===== config.mk =====
export PLATFORM = asap7
export DESIGN_NAME = mean3x3_window
export DESIGN_NICKNAME = d
export VERILOG_FILES = /design/src/rtl/mean3x3_window.sv
export SDC_FILE = /design/constraint.sdc
export NUM_CORES = 1
export LEC_CHECK = 0
export BUFFER_PORTS_ARGS = -buffer_cell BUFx2_ASAP7_75t_R
export CORE_MARGIN = 3
export CORE_UTILIZATION = 64
export CORNER = BC
export CTS_BUF_LIST = BUFx2_ASAP7_75t_R
export CTS_CLUSTER_DIAMETER = 10
export DETAILED_ROUTE_END_ITERATION = 6
export PLACE_DENSITY = 0.9
export SYNTH_ARGS = -nofsm -noshare
export SYNTH_HDL_FRONTEND = slang
export SYNTH_SLANG_ARGS = --single-unit

===== constraint.sdc =====
# times in ps, capacitances in fF
create_clock -name clk -period 630 [get_ports clk]
set_input_delay 126 -clock clk [delete_from_list [all_inputs] [get_ports clk]]
set_output_delay 126 -clock clk [all_outputs]
set_load 1 [all_outputs]

===== src/rtl/mean3x3_window.sv =====
// 3x3 window assembly and mean for the mean-filter datapath: window capture, 9-pixel sum, reciprocal multiply.
// Define MEAN_ROUND_EN to round the mean to nearest (ties up); otherwise the mean is truncated.
module mean3x3_window #(
  parameter int DATA_WIDTH = 8,
  parameter int IMG_WIDTH  = 640,
  parameter int IMG_HEIGHT = 480,
  parameter int RECIP      = 7282
) (
  input  logic                  clk,
  input  logic                  rst_n,
  input  logic                  in_valid,
  input  logic                  in_sof,
  input  logic [DATA_WIDTH-1:0] data_in,
  input  logic [DATA_WIDTH-1:0] line1_in,
  input  logic [DATA_WIDTH-1:0] line2_in,
  output logic                  out_valid,
  output logic [DATA_WIDTH-1:0] out_data,
  output logic                  out_sof,
  output logic                  out_eol
);

  localparam int COL_W  = $clog2(IMG_WIDTH);
  localparam int ROW_W  = $clog2(IMG_HEIGHT);
  localparam int SUM_W  = DATA_WIDTH + 4;
  localparam int PROD_W = SUM_W + 18;

  localparam logic [COL_W-1:0]      COL_LAST = COL_W'(IMG_WIDTH - 1);
  localparam logic [ROW_W-1:0]      ROW_LAST = ROW_W'(IMG_HEIGHT - 1);
  localparam logic [DATA_WIDTH-1:0] PIX_MAX  = {DATA_WIDTH{1'b1}};
  localparam logic [PROD_W-1:0]     QMAX     = {{(PROD_W-DATA_WIDTH){1'b0}}, PIX_MAX};
  localparam logic [PROD_W-1:0]     RECIP_V  = PROD_W'(RECIP);
`ifdef MEAN_ROUND_EN
  localparam logic [PROD_W-1:0]     ROUND_V  = PROD_W'(32'd32768);
`else
  localparam logic [PROD_W-1:0]     ROUND_V  = {PROD_W{1'b0}};
`endif

  logic [COL_W-1:0]      col_r, cur_col_s, nxt_col_s;
  logic [ROW_W-1:0]      row_r, cur_row_s, nxt_row_s;
  logic [DATA_WIDTH-1:0] w0_r [3];
  logic [DATA_WIDTH-1:0] w1_r [3];
  logic [DATA_WIDTH-1:0] w2_r [3];
  logic                  win_cmp_s;
  logic                  win_vld_r, win_sof_r, win_eol_r;
  logic [SUM_W-1:0]      sum_s, sum_r;
  logic                  sum_vld_r, sum_sof_r, sum_eol_r;
  logic [PROD_W-1:0]     prod_s, quo_s;
  logic [DATA_WIDTH-1:0] mean_s;

  // Position of the pixel on the inputs (in_sof overrides the counters) and the position after it.
  always_comb begin
    cur_col_s = col_r;
    cur_row_s = row_r;
    nxt_col_s = col_r;
    nxt_row_s = row_r;
    if (in_sof) begin
      cur_col_s = {COL_W{1'b0}};
      cur_row_s = {ROW_W{1'b0}};
    end else begin
      cur_col_s = col_r;
      cur_row_s = row_r;
    end
    if (cur_col_s == COL_LAST) begin
      nxt_col_s = {COL_W{1'b0}};
      if (cur_row_s == ROW_LAST) begin
        nxt_row_s = {ROW_W{1'b0}};
      end else begin
        nxt_row_s = cur_row_s + ROW_W'(1);
      end
    end else begin
      nxt_col_s = cur_col_s + COL_W'(1);
      nxt_row_s = cur_row_s;
    end
    win_cmp_s = in_valid && (cur_row_s >= ROW_W'(2)) && (cur_col_s >= COL_W'(2));
  end

  // Raster position counters.
  always_ff @(posedge clk) begin
    if (!rst_n) begin
      col_r <= {COL_W{1'b0}};
      row_r <= {ROW_W{1'b0}};
    end else if (in_valid) begin
      col_r <= nxt_col_s;
      row_r <= nxt_row_s;
    end
  end

  // Window column shift registers; index 2 holds the newest column, contents persist across gaps.
  always_ff @(posedge clk) begin
    if (in_valid) begin
      w0_r[0] <= w0_r[1];  w0_r[1] <= w0_r[2];  w0_r[2] <= data_in;
      w1_r[0] <= w1_r[1];  w1_r[1] <= w1_r[2];  w1_r[2] <= line1_in;
      w2_r[0] <= w2_r[1];  w2_r[1] <= w2_r[2];  w2_r[2] <= line2_in;
    end
  end

  // Window-stage qualifiers; partial windows at row/column starts never become valid.
  always_ff @(posedge clk) begin
    if (!rst_n) begin
      win_vld_r <= 1'b0;
      win_sof_r <= 1'b0;
      win_eol_r <= 1'b0;
    end else begin
      win_vld_r <= win_cmp_s;
      win_sof_r <= win_cmp_s && (cur_row_s == ROW_W'(2)) && (cur_col_s == COL_W'(2));
      win_eol_r <= win_cmp_s && (cur_col_s == COL_LAST);
    end
  end

  // Exact 9-pixel sum, then fixed-point divide by 9 with saturation.
  always_comb begin
    sum_s = SUM_W'(w0_r[0]) + SUM_W'(w0_r[1]) + SUM_W'(w0_r[2])
          + SUM_W'(w1_r[0]) + SUM_W'(w1_r[1]) + SUM_W'(w1_r[2])
          + SUM_W'(w2_r[0]) + SUM_W'(w2_r[1]) + SUM_W'(w2_r[2]);
    prod_s = PROD_W'(sum_r) * RECIP_V + ROUND_V;
    quo_s  = prod_s >> 16;
    if (quo_s > QMAX) begin
      mean_s = PIX_MAX;
    end else begin
      mean_s = quo_s[DATA_WIDTH-1:0];
    end
  end

  // Sum stage register.
  always_ff @(posedge clk) begin
    if (!rst_n) begin
      sum_r     <= {SUM_W{1'b0}};
      sum_vld_r <= 1'b0;
      sum_sof_r <= 1'b0;
      sum_eol_r <= 1'b0;
    end else begin
      sum_r     <= sum_s;
      sum_vld_r <= win_vld_r;
      sum_sof_r <= win_sof_r;
      sum_eol_r <= win_eol_r;
    end
  end

  // Output register; data and flags are forced to zero whenever no window is emitted.
  always_ff @(posedge clk) begin
    if (!rst_n) begin
      out_valid <= 1'b0;
      out_data  <= {DATA_WIDTH{1'b0}};
      out_sof   <= 1'b0;
      out_eol   <= 1'b0;
    end else begin
      out_valid <= sum_vld_r;
      out_data  <= sum_vld_r ? mean_s : {DATA_WIDTH{1'b0}};
      out_sof   <= sum_vld_r && sum_sof_r;
      out_eol   <= sum_vld_r && sum_eol_r;
    end
  end

endmodule


==> results of run 1 <==
[path summary, 6_finish.rpt]
check        slack (ps)  depth (start not counted)          end
max                  37                         17  out_data[5]
max reg2reg          37                         17  out_data[5]
min                  30                          1    sum_vld_r
min reg2reg          30                          1    sum_vld_r
[critical path, cell delays in order (launching register included)]
cell and delay (ps):
DFFHQNx1_ASAP7_75t_R 48, INVx1_ASAP7_75t_R 30, FAx1_ASAP7_75t_R 76, XOR2x2_ASAP7_75t_R 42, INVx1_ASAP7_75t_R 13, FAx1_ASAP7_75t_R 97
XNOR2x2_ASAP7_75t_R 39, NOR3x1_ASAP7_75t_R 17, NOR2x1_ASAP7_75t_R 13, FAx1_ASAP7_75t_R 30, INVx1_ASAP7_75t_R 12, OA21x2_ASAP7_75t_R 18
AO33x2_ASAP7_75t_R 21, OA211x2_ASAP7_75t_R 22, AOI211x1_ASAP7_75t_R 23, OAI21x1_ASAP7_75t_R 22, AND3x1_ASAP7_75t_R 34, OA31x2_ASAP7_75t_R 26
[layer usage]
layer  GRT usage [%]  wire length (um)  vias to the layer above
M1                 -                 -                     2751
M2              12.1               598                     3861
M3              11.5               904                      331
M4              1.71               150                       61
M5              2.34                71                        0
M6                 0                 0                        0
M7                 0                 0                        -
[per-stage QoR]
| step | cell area (sq um) | worst slack [ps] | std cells | hold WS (ps) | utilization [%] |
|---|---|---|---|---|---|
| floorplan | 115 | 113 | 898 | 32.8 | - |
| global placement | 119 | 22.9 | 1003 | 32.9 | 68.4 |
| detailed placement | 119 | 15.1 | 1003 | 33.1 | 68.4 |
| CTS | 122 | 16.4 | 1035 | 30.5 | 70.0 |
| global route | 122 | 12.5 | 1037 | 30.6 | 70.1 |
| finish | 122 | 37.2 | 1037 | 30.2 | 70.1 |
[kinds of logic (layout without fill, tap and decap cells)]
kind of cell / Yosys count / after routing
AOI/OAI and AO/OA: 184 / 184
DFF: 120 / 120
adders and majority gates: 104 / 104
and+or+nand+nor: 234 / 234
xor gates and xnor gates: 59 / 59
buffers and inverters: 197 / 240
[cell usage after synthesis]
library cell | count | area (sq um)
AND3x1_ASAP7_75t_R | 16 | 1.40
INVx1_ASAP7_75t_R | 162 | 7.09
OA222x2_ASAP7_75t_R | 1 | 0.175
OA22x2_ASAP7_75t_R | 1 | 0.146
AOI211x1_ASAP7_75t_R | 5 | 0.875
OR5x1_ASAP7_75t_R | 1 | 0.117
AO22x1_ASAP7_75t_R | 5 | 0.656
NAND2x1_ASAP7_75t_R | 72 | 6.30
OA211x2_ASAP7_75t_R | 7 | 0.816
OA21x2_ASAP7_75t_R | 79 | 8.06
FAx1_ASAP7_75t_R | 83 | 16.9
XOR2x2_ASAP7_75t_R | 29 | 4.65
OAI22x1_ASAP7_75t_R | 1 | 0.146
OR5x2_ASAP7_75t_R | 1 | 0.131
INVx2_ASAP7_75t_R | 1 | 0.0583
OAI21x1_ASAP7_75t_R | 7 | 0.816
AND5x1_ASAP7_75t_R | 3 | 0.350
OR4x1_ASAP7_75t_R | 7 | 0.714
AND4x1_ASAP7_75t_R | 14 | 1.43
AO211x2_ASAP7_75t_R | 1 | 0.233
OA31x2_ASAP7_75t_R | 3 | 0.656
AOI221x1_ASAP7_75t_R | 1 | 0.204
AO221x1_ASAP7_75t_R | 3 | 0.437
AO21x1_ASAP7_75t_R | 52 | 4.55
AND2x2_ASAP7_75t_R | 51 | 4.46
AO32x1_ASAP7_75t_R | 7 | 0.816
OR2x2_ASAP7_75t_R | 17 | 1.49
AOI21x1_ASAP7_75t_R | 6 | 0.700
DFFHQNx1_ASAP7_75t_R | 120 | 35.0
OR3x1_ASAP7_75t_R | 10 | 0.875
NOR2x1_ASAP7_75t_R | 39 | 3.41
AO31x2_ASAP7_75t_R | 3 | 0.700
XNOR2x2_ASAP7_75t_R | 30 | 4.81
AO33x2_ASAP7_75t_R | 1 | 0.146
NOR3x1_ASAP7_75t_R | 3 | 0.481
AOI22x1_ASAP7_75t_R | 1 | 0.146
BUFx3_ASAP7_75t_R | 4 | 0.350
BUFx2_ASAP7_75t_R | 30 | 2.19
MAJx2_ASAP7_75t_R | 21 | 2.76
[final cells by class]
class | instances | area (sq um)
flip-flops and latches | 120 | 35.0
multi-input cells | 581 | 70.6
clock inverters | 14 | 1.44
fillers | 800 | 51.9
inverters | 163 | 7.14
well taps | 96 | 2.80
clock buffers | 18 | 1.31
repair buffers | 45 | 3.40
[timing repair]
action | 4_1_cts | 5_1_grt
gates resized for setup | 0 | 0
setup endpoints to repair | 0 | 6
setup buffers | 0 | 2
[flip-flops by register name, summed over array words and instances, names as in the netlist, 8 cells and up]
signal / count
out_data: 8
col_r: 10
w0_r: 24
sum_r: 12
w1_r: 24
row_r: 9
w2_r: 24
==> metrics.cfg, run 1 <==
[timing]
timing_max_transition_violations_final = 0
max_freq_mhz = 1690
timing.final.crit_period_ps = 593
max_slew_margin_pct = 48.5
timing_hold_violations_final = 0
tns_ps = 0
worst-slew-pin-transition_ps = 165
setup_viol_count_final = 0
rsz0062_at_grt = no
period_share_pct = 94.1
finClkSkew_ps = 6.16

[yosys]
synth_xor_xnor_area_share_pct = 8.21
mappedNetlistArea_sq_um = 115
syn-mean-instance-area_sq_um = 0.128
synthCells = 898
ys_seq_elements = 120
synth_seq_area_share_pct = 30.4
synth-compound-area-share_pct = 17.6
synthAdderAreaFrac_pct = 17.1
ys_types = 39
synth-simple-area-share_pct = 18.4
dominant_combinational_cell_family_by_area_after_synthesis = simple AND/OR/NAND/NOR gates
ys.warnings.count = 4
syn_nets = 1009

[cells_and_area]
post_route_cells_drive_above_1_share_pct = 34.3
most_common_library_cell_in_the_layout_ignoring_fill_and_taps = INVx1_ASAP7_75t_R
syn2layout_area_growth_pct = 5.57
layout_common_cells = 162 x INVx1_ASAP7_75t_R, 120 x DFFHQNx1_ASAP7_75t_R, 83 x FAx1_ASAP7_75t_R
antenna_diode_count = 0
nets = 1039

[global_route]
grt_start_max_net_pins = 75
track_usage_pct = 5.69
vias_in_the_first_global_route = 6709
grt_first_pass_wirelength_um = 2970
globalRoute.totalOverflow = 0

[floorplanning]
die-height_um = 19.4
fp.coreArea_sq_um = 174
fp-row-count = 48
die_width_um = 19.4
die-area_sq_um = 377
floorplan.initialDensity_pct = 66.4
num_io_pins = 39

[detailed_routing]
dr.pass1.iters = 4
route.final.wire_length_um = 1730
num_vias = 7004
drt-wirelength-per-cell_um = 1.66
vias_per_cell = 6.75
drc_errors = 0
final_antenna_net_count = 0
initialDrtViolationCount = 206

[clock_tree]
cts_num_sinks = 120
clk_latency_ps = 61
cts-root-to-sink-buffers = 2
tritoncts.num_buffers = 17
cts_root_buf = BUFx2_ASAP7_75t_R
tritoncts = done
cts_hold_repair.buffers = 0
cts_htree_levels = 4
cts.clk_slew.worst_paths_ps = 26

[placement]
place.gp.congestion = 0.536
port_buffers = 38
dpl.hpwl_um = 1380

[worst_setup_path]
timing.critical_path.required_ps = 682
timing.critical_path.from = sum_r[10]
critical_path.max_fanout = 7
critical_path.reg2reg.startpoint = sum_r[10]
setup.worst_path.start_class = register
critical_path_capture_point_type = register
worstPathArrival_ps = 645
critPathKind = reg2reg

[min_path]
hold_path_class = reg2reg
worstHoldStart = win_vld_r

[flow_run]
max_cap_viol_count = 0

[status]
outcome = finished, final reports clean

Power of run 1 is not shown: default switching activity piles up to over one toggle a cycle in this logic, so the estimate is an artifact.
==> run 2, diff against run 1 <==
==> config.mk (replaced) <==
export PLATFORM = asap7
export DESIGN_NAME = mean3x3_window
export DESIGN_NICKNAME = d
export VERILOG_FILES = /design/src/rtl/mean3x3_window.sv
export SDC_FILE = /design/constraint.sdc
export NUM_CORES = 1
export LEC_CHECK = 0
export BUFFER_PORTS_ARGS = -buffer_cell BUFx4_ASAP7_75t_R
export CAP_MARGIN = 20
export CORE_MARGIN = 3
export CORE_UTILIZATION = 64
export CORNER = BC
export CTS_BUF_LIST = BUFx2_ASAP7_75t_R
export CTS_CLUSTER_DIAMETER = 10
export DETAILED_ROUTE_END_ITERATION = 6
export PLACE_DENSITY = 0.89
export SYNTH_ARGS = -nofsm -noshare
export SYNTH_HDL_FRONTEND = slang
export SYNTH_SLANG_ARGS = --single-unit
==> metrics.cfg, run 2 (same netlist as run 1, synthesis figures left out) <==
[status]
outcome = finished, final reports clean  ; unchanged

[clock_tree]
post_cts_resized = 0  ; unchanged
cts_root_buf = BUFx2_ASAP7_75t_R  ; unchanged
tritoncts.num_buffers = 17  ; unchanged
cts_num_sinks = 120  ; unchanged
cts.clk_slew.worst_paths_ps = 28  ; was 26 ps
tritoncts = done  ; unchanged
clk_latency_ps = 61  ; about the same
cts-root-to-sink-buffers = 2  ; unchanged
cts_hold_repair.buffers = 0  ; unchanged
post-cts-setup-buffers = 0  ; unchanged
cts_htree_levels = 4  ; unchanged

[worst_setup_path]
setup.worst_path.start_class = register  ; unchanged
worstPathArrival_ps = 648  ; was 645 ps
critPathKind = reg2reg  ; unchanged
timing.critical_path.required_ps = 683  ; was 682 ps
reg2reg_depth = 17  ; unchanged
critical_path.max_fanout = 7  ; unchanged
critical_path_capture_point_type = register  ; unchanged

[placement]
dpl_worst_slack_ps = 12.3  ; was 15.1 ps
placed_area_sq_um = 120  ; was 119 sq um
place.gp.congestion = 0.538  ; was 0.536
port_buffers = 38  ; unchanged
dpl.hpwl_um = 1340  ; was 1380 um

[timing]
timing_max_transition_violations_final = 0  ; unchanged
timing.final.crit_period_ps = 596  ; was 593 ps
max_slew_margin_pct = 51.2  ; was 48.5%
setup_viol_count_final = 0  ; unchanged
min_setup_slack_post_route_ps = 34.3  ; was 37.2 ps
finClkSkew_ps = 5.18  ; was 6.16 ps
timing_hold_violations_final = 0  ; unchanged
worst-slew-pin-transition_ps = 156  ; was 165 ps
rsz0062_at_grt = no  ; unchanged
tns_ps = 0  ; unchanged
max_freq_mhz = 1680  ; was 1690 MHz
period_share_pct = 94.6  ; was 94.1%

[cells_and_area]
postLayoutCellArea_sq_um = 123  ; was 122 sq um
antenna_diode_count = 0  ; unchanged
syn2layout_area_growth_pct = 7.01  ; was 5.57%
utilization_after_layout_pct = 71.1  ; was 70.1%
post_route_cells_drive_above_1_share_pct = 34.3  ; unchanged
reg.largest.list = w0_r x24, w1_r x24, w2_r x24  ; unchanged
layout_common_cells = 162 x INVx1_ASAP7_75t_R, 120 x DFFHQNx1_ASAP7_75t_R, 83 x FAx1_ASAP7_75t_R  ; unchanged
nets = 1039  ; unchanged
most_common_library_cell_in_the_layout_ignoring_fill_and_taps = INVx1_ASAP7_75t_R  ; unchanged

[global_route]
grt_start_max_net_pins = 74  ; was 75
track_usage_pct = 5.58  ; was 5.69%
vias_in_the_first_global_route = 6782  ; was 6709
grt_first_pass_wirelength_um = 2940  ; was 2970 um
globalRoute.totalOverflow = 0  ; unchanged

[detailed_routing]
num_vias = 6930  ; was 7004
final_antenna_net_count = 0  ; unchanged
dr.pass1.iters = 4  ; unchanged
route.final.wire_length_um = 1650  ; was 1730 um
vias_per_cell = 6.68  ; was 6.75
drt-wirelength-per-cell_um = 1.59  ; was 1.66 um
initialDrtViolationCount = 195  ; was 206
drc_errors = 0  ; unchanged

[floorplanning]
die-area_sq_um = 377  ; unchanged
die-height_um = 19.4  ; unchanged
die_width_um = 19.4  ; unchanged
floorplan.initialDensity_pct = 66.4  ; unchanged
fp-row-count = 48  ; unchanged
fp.coreArea_sq_um = 174  ; unchanged
num_io_pins = 39  ; unchanged

[flow_run]
max_cap_viol_count = 0  ; unchanged

[min_path]
min_delay_path_depth = 1  ; unchanged
hold_path_class = reg2reg  ; unchanged

[run 2: final timing paths]
kind             start          end  slack, ps
max reg2reg  sum_r[10]  out_data[5]         34
min          win_vld_r    sum_vld_r         30
min reg2reg  win_vld_r    sum_vld_r         30
max          sum_r[10]  out_data[5]         34
[run 2: critical path, stage by stage (launching register included)]
cell and delay (ps):
DFFHQNx1_ASAP7_75t_R 48, INVx1_ASAP7_75t_R 30, FAx1_ASAP7_75t_R 75, XOR2x2_ASAP7_75t_R 42
INVx1_ASAP7_75t_R 13, FAx1_ASAP7_75t_R 96, XNOR2x2_ASAP7_75t_R 41, NOR3x1_ASAP7_75t_R 17
NOR2x1_ASAP7_75t_R 14, FAx1_ASAP7_75t_R 31, INVx1_ASAP7_75t_R 12, OA21x2_ASAP7_75t_R 18
AO33x2_ASAP7_75t_R 21, OA211x2_ASAP7_75t_R 23, AOI211x1_ASAP7_75t_R 23, OAI21x1_ASAP7_75t_R 22
AND3x1_ASAP7_75t_R 34, OA31x2_ASAP7_75t_R 26
[run 2: cell type report]
class | instances | area [sq um]
Multi-Input combinational cell | 581 | 70.6
Timing Repair Buffer | 45 | 4.49
Tap cell | 96 | 2.80
Inverter | 163 | 7.14
Fill cell | 791 | 50.2
Clock inverter | 15 | 2.08
Clock buffer | 17 | 1.24
Sequential cell | 120 | 35.0
[run 2: per-layer routing]
metal	part of all wire (%)	track usage, %	routed length (um)	vias to the layer above
M6	0	0	0	0
M4	8.7	2.17	144	53
M7	0	0	0	-
M2	36	11.8	598	3845
M5	3.6	1.79	59	0
M1	-	-	-	2750
M3	51	11.3	849	282
[run 2: per-stage QoR]
stage / hold slack [ps] / std cells
3_3_place_gp: 32.9 / 1003
3_5_place_dp: 33.1 / 1003
2_1_floorplan: 32.8 / 898
6_report: 29.9 / 1037
4_1_cts: 30.1 / 1035
5_1_grt: 30.1 / 1037
Power of run 2 is left out for the same reason.
==> run 3, diff against run 2 <==
--- a/config.mk
+++ b/config.mk
@@ -5,8 +5,8 @@
 export SDC_FILE = /design/constraint.sdc
 export NUM_CORES = 1
 export LEC_CHECK = 0
-export BUFFER_PORTS_ARGS = -buffer_cell BUFx4_ASAP7_75t_R
-export CAP_MARGIN = 20
+export BUFFER_PORTS_ARGS = -buffer_cell BUFx2_ASAP7_75t_R
+export CAP_MARGIN = 10
 export CORE_MARGIN = 3
 export CORE_UTILIZATION = 64
 export CORNER = BC
@@ -14,6 +14,7 @@
 export CTS_CLUSTER_DIAMETER = 10
 export DETAILED_ROUTE_END_ITERATION = 6
 export PLACE_DENSITY = 0.89
+export SETUP_SLACK_MARGIN = 20.0
 export SYNTH_ARGS = -nofsm -noshare
 export SYNTH_HDL_FRONTEND = slang
 export SYNTH_SLANG_ARGS = --single-unit
==> metrics.cfg, run 3 (same netlist as run 1, synthesis figures left out) <==
[timing]
timing_max_transition_violations_final = 118  ; was 0
period_share_pct = 89.5  ; was 94.6%
max_freq_mhz = 1770  ; was 1680 MHz
rsz0062_at_grt = no  ; unchanged
worst-slew-pin-transition_ps = 447  ; was 156 ps
timing_hold_violations_final = 0  ; unchanged
finClkSkew_ps = 5.93  ; was 5.18 ps
setup_viol_count_final = 0  ; unchanged
max_slew_margin_pct = -39.7  ; was 51.2%
min_setup_slack_post_route_ps = 66.0  ; was 34.3 ps
tns_ps = 0  ; unchanged
timing.final.crit_period_ps = 564  ; was 596 ps

[floorplanning]
num_io_pins = 39  ; unchanged
floorplan.initialDensity_pct = 66.4  ; unchanged
die-area_sq_um = 377  ; unchanged
die-height_um = 19.4  ; unchanged
die_width_um = 19.4  ; unchanged
fp.coreArea_sq_um = 174  ; unchanged
fp-row-count = 48  ; unchanged

[cells_and_area]
nets = 1040  ; was 1039
layout.filler_cells = 850  ; was 791
reg.largest.list = w0_r x24, w1_r x24, w2_r x24  ; unchanged
post_route_cells_drive_above_1_share_pct = 34.4  ; was 34.3%
most_common_library_cell_in_the_layout_ignoring_fill_and_taps = INVx1_ASAP7_75t_R  ; unchanged
layout_common_cells = 162 x INVx1_ASAP7_75t_R, 120 x DFFHQNx1_ASAP7_75t_R, 83 x FAx1_ASAP7_75t_R  ; unchanged
antenna_diode_count = 0  ; unchanged
syn2layout_area_growth_pct = 5.73  ; was 7.01%

[min_path]
hold_path_class = reg2reg  ; unchanged
worstHoldStart = sum_sof_r  ; was win_vld_r
min_delay_path_depth = 1  ; unchanged
hold-path-endpoint = out_sof  ; was sum_vld_r

[clock_tree]
tritoncts = done  ; unchanged
cts_htree_levels = 4  ; unchanged
cts_num_sinks = 120  ; unchanged
post_cts_resized = 0  ; unchanged
clk_latency_ps = 60  ; was 61 ps
cts_root_buf = BUFx2_ASAP7_75t_R  ; unchanged
cts-root-to-sink-buffers = 2  ; unchanged
cts_hold_repair.buffers = 0  ; unchanged
cts.clk_slew.worst_paths_ps = 26  ; was 28 ps
tritoncts.num_buffers = 17  ; unchanged

[detailed_routing]
route.final.wire_length_um = 1700  ; was 1650 um
vias_per_cell = 6.83  ; was 6.68
dr.pass1.iters = 4  ; unchanged
final_antenna_net_count = 0  ; unchanged
num_vias = 7085  ; was 6930
drt-wirelength-per-cell_um = 1.64  ; was 1.59 um
drc_errors = 0  ; unchanged
initialDrtViolationCount = 193  ; was 195

[placement]
port_buffers = 38  ; unchanged
dpl_worst_slack_ps = 11.4  ; was 12.3 ps
place.gp.congestion = 0.540  ; was 0.538
dpl.hpwl_um = 1370  ; was 1340 um

[global_route]
grt_start_max_net_pins = 136  ; was 74
vias_in_the_first_global_route = 6719  ; was 6782
track_usage_pct = 5.58  ; about the same
globalRoute.totalOverflow = 0  ; unchanged
grt_first_pass_wirelength_um = 2930  ; was 2940 um

[worst_setup_path]
setup.reg_to_reg.worst_slack_ps = 66  ; was 34 ps
critical_path.reg2reg.startpoint = sum_r[2]  ; was sum_r[10]
timing.critical_path.required_ps = 681  ; was 683 ps
setup.worst_path.start_class = register  ; unchanged
worstPathArrival_ps = 615  ; was 648 ps
critical_path.max_fanout = 8  ; was 7
regToRegEndpoint = out_data[5]  ; unchanged
reg2reg_depth = 16  ; was 17
critPathKind = reg2reg  ; unchanged
critical_path_capture_point_type = register  ; unchanged

[status]
violations = slew limit
outcome = finished with violations  ; was finished, final reports clean

[flow_run]
max_cap_viol_count = 0  ; unchanged

run 3: cell type report:
class / instances / area (sq um) / area share, %
clock buffer: 19 / 1.39 / 1.14
tap: 96 / 2.80 / 2.30
clock inverter: 13 / 1.41 / 1.16
inverter: 163 / 7.14 / 5.86
sequential: 120 / 35.0 / 28.7
multi-input combinational: 581 / 70.6 / 57.9
timing repair buffer: 46 / 3.54 / 2.91
run 3: worst max path at each step:
| stage | endpoint | cells past startpoint | startpoint |
|---|---|---|---|
| 3_3_place_gp | out_data[5] | 16 | sum_r[10] |
| 4_1_cts | out_data[5] | 17 | sum_r[10] |
| 2_1_floorplan | out_data[5] | 18 | sum_r[10] |
| 6_report | out_data[5] | 16 | sum_r[2] |
| 5_1_grt | out_data[5] | 16 | sum_r[2] |
| 3_5_place_dp | out_data[5] | 16 | sum_r[10] |
run 3: timing repair:
action | 4_1_cts | 5_1_grt
pin swaps | 1 | 1
setup endpoints to repair | 6 | 6
hold endpoints to repair | 0 | 0
setup buffers | 2 | 1
run 3: per-layer routing:
metal	track usage [%]	wire length, um	vias to the layer above
M6	0	0	0
M3	11.5	874	332
M7	0	0	-
M5	1.95	68	2
M2	11.6	600	3929
M4	1.93	155	68
M1	-	-	2754
run 3: stage by stage:
| step | hold WS (ps) | utilization [%] | cell area, sq um | instances |
|---|---|---|---|---|
| after floorplan | 32.8 | - | 115 | 898 |
| after global placement | 32.9 | 68.5 | 119 | 1003 |
| after detailed placement | 33.3 | 68.5 | 119 | 1003 |
| after CTS | 29.9 | 70.2 | 122 | 1037 |
| after global routing | 30.7 | 70.2 | 122 | 1038 |
| final | 30.0 | 70.2 | 122 | 1038 |
run 3: critical path, stage by stage, from the launching register on:
cell                  delay [ps]
DFFHQNx1_ASAP7_75t_R          64
FAx1_ASAP7_75t_R              66
INVx1_ASAP7_75t_R             15
NOR2x1_ASAP7_75t_R            21
FAx1_ASAP7_75t_R              68
INVx1_ASAP7_75t_R             13
FAx1_ASAP7_75t_R              72
NOR2x1_ASAP7_75t_R            22
FAx1_ASAP7_75t_R              33
INVx1_ASAP7_75t_R             12
OA21x2_ASAP7_75t_R            18
AO33x2_ASAP7_75t_R            21
OA211x2_ASAP7_75t_R           22
AOI211x1_ASAP7_75t_R          23
OAI21x1_ASAP7_75t_R           22
AND3x1_ASAP7_75t_R            34
OA31x2_ASAP7_75t_R            26
Power of run 3 is left out for the same reason.
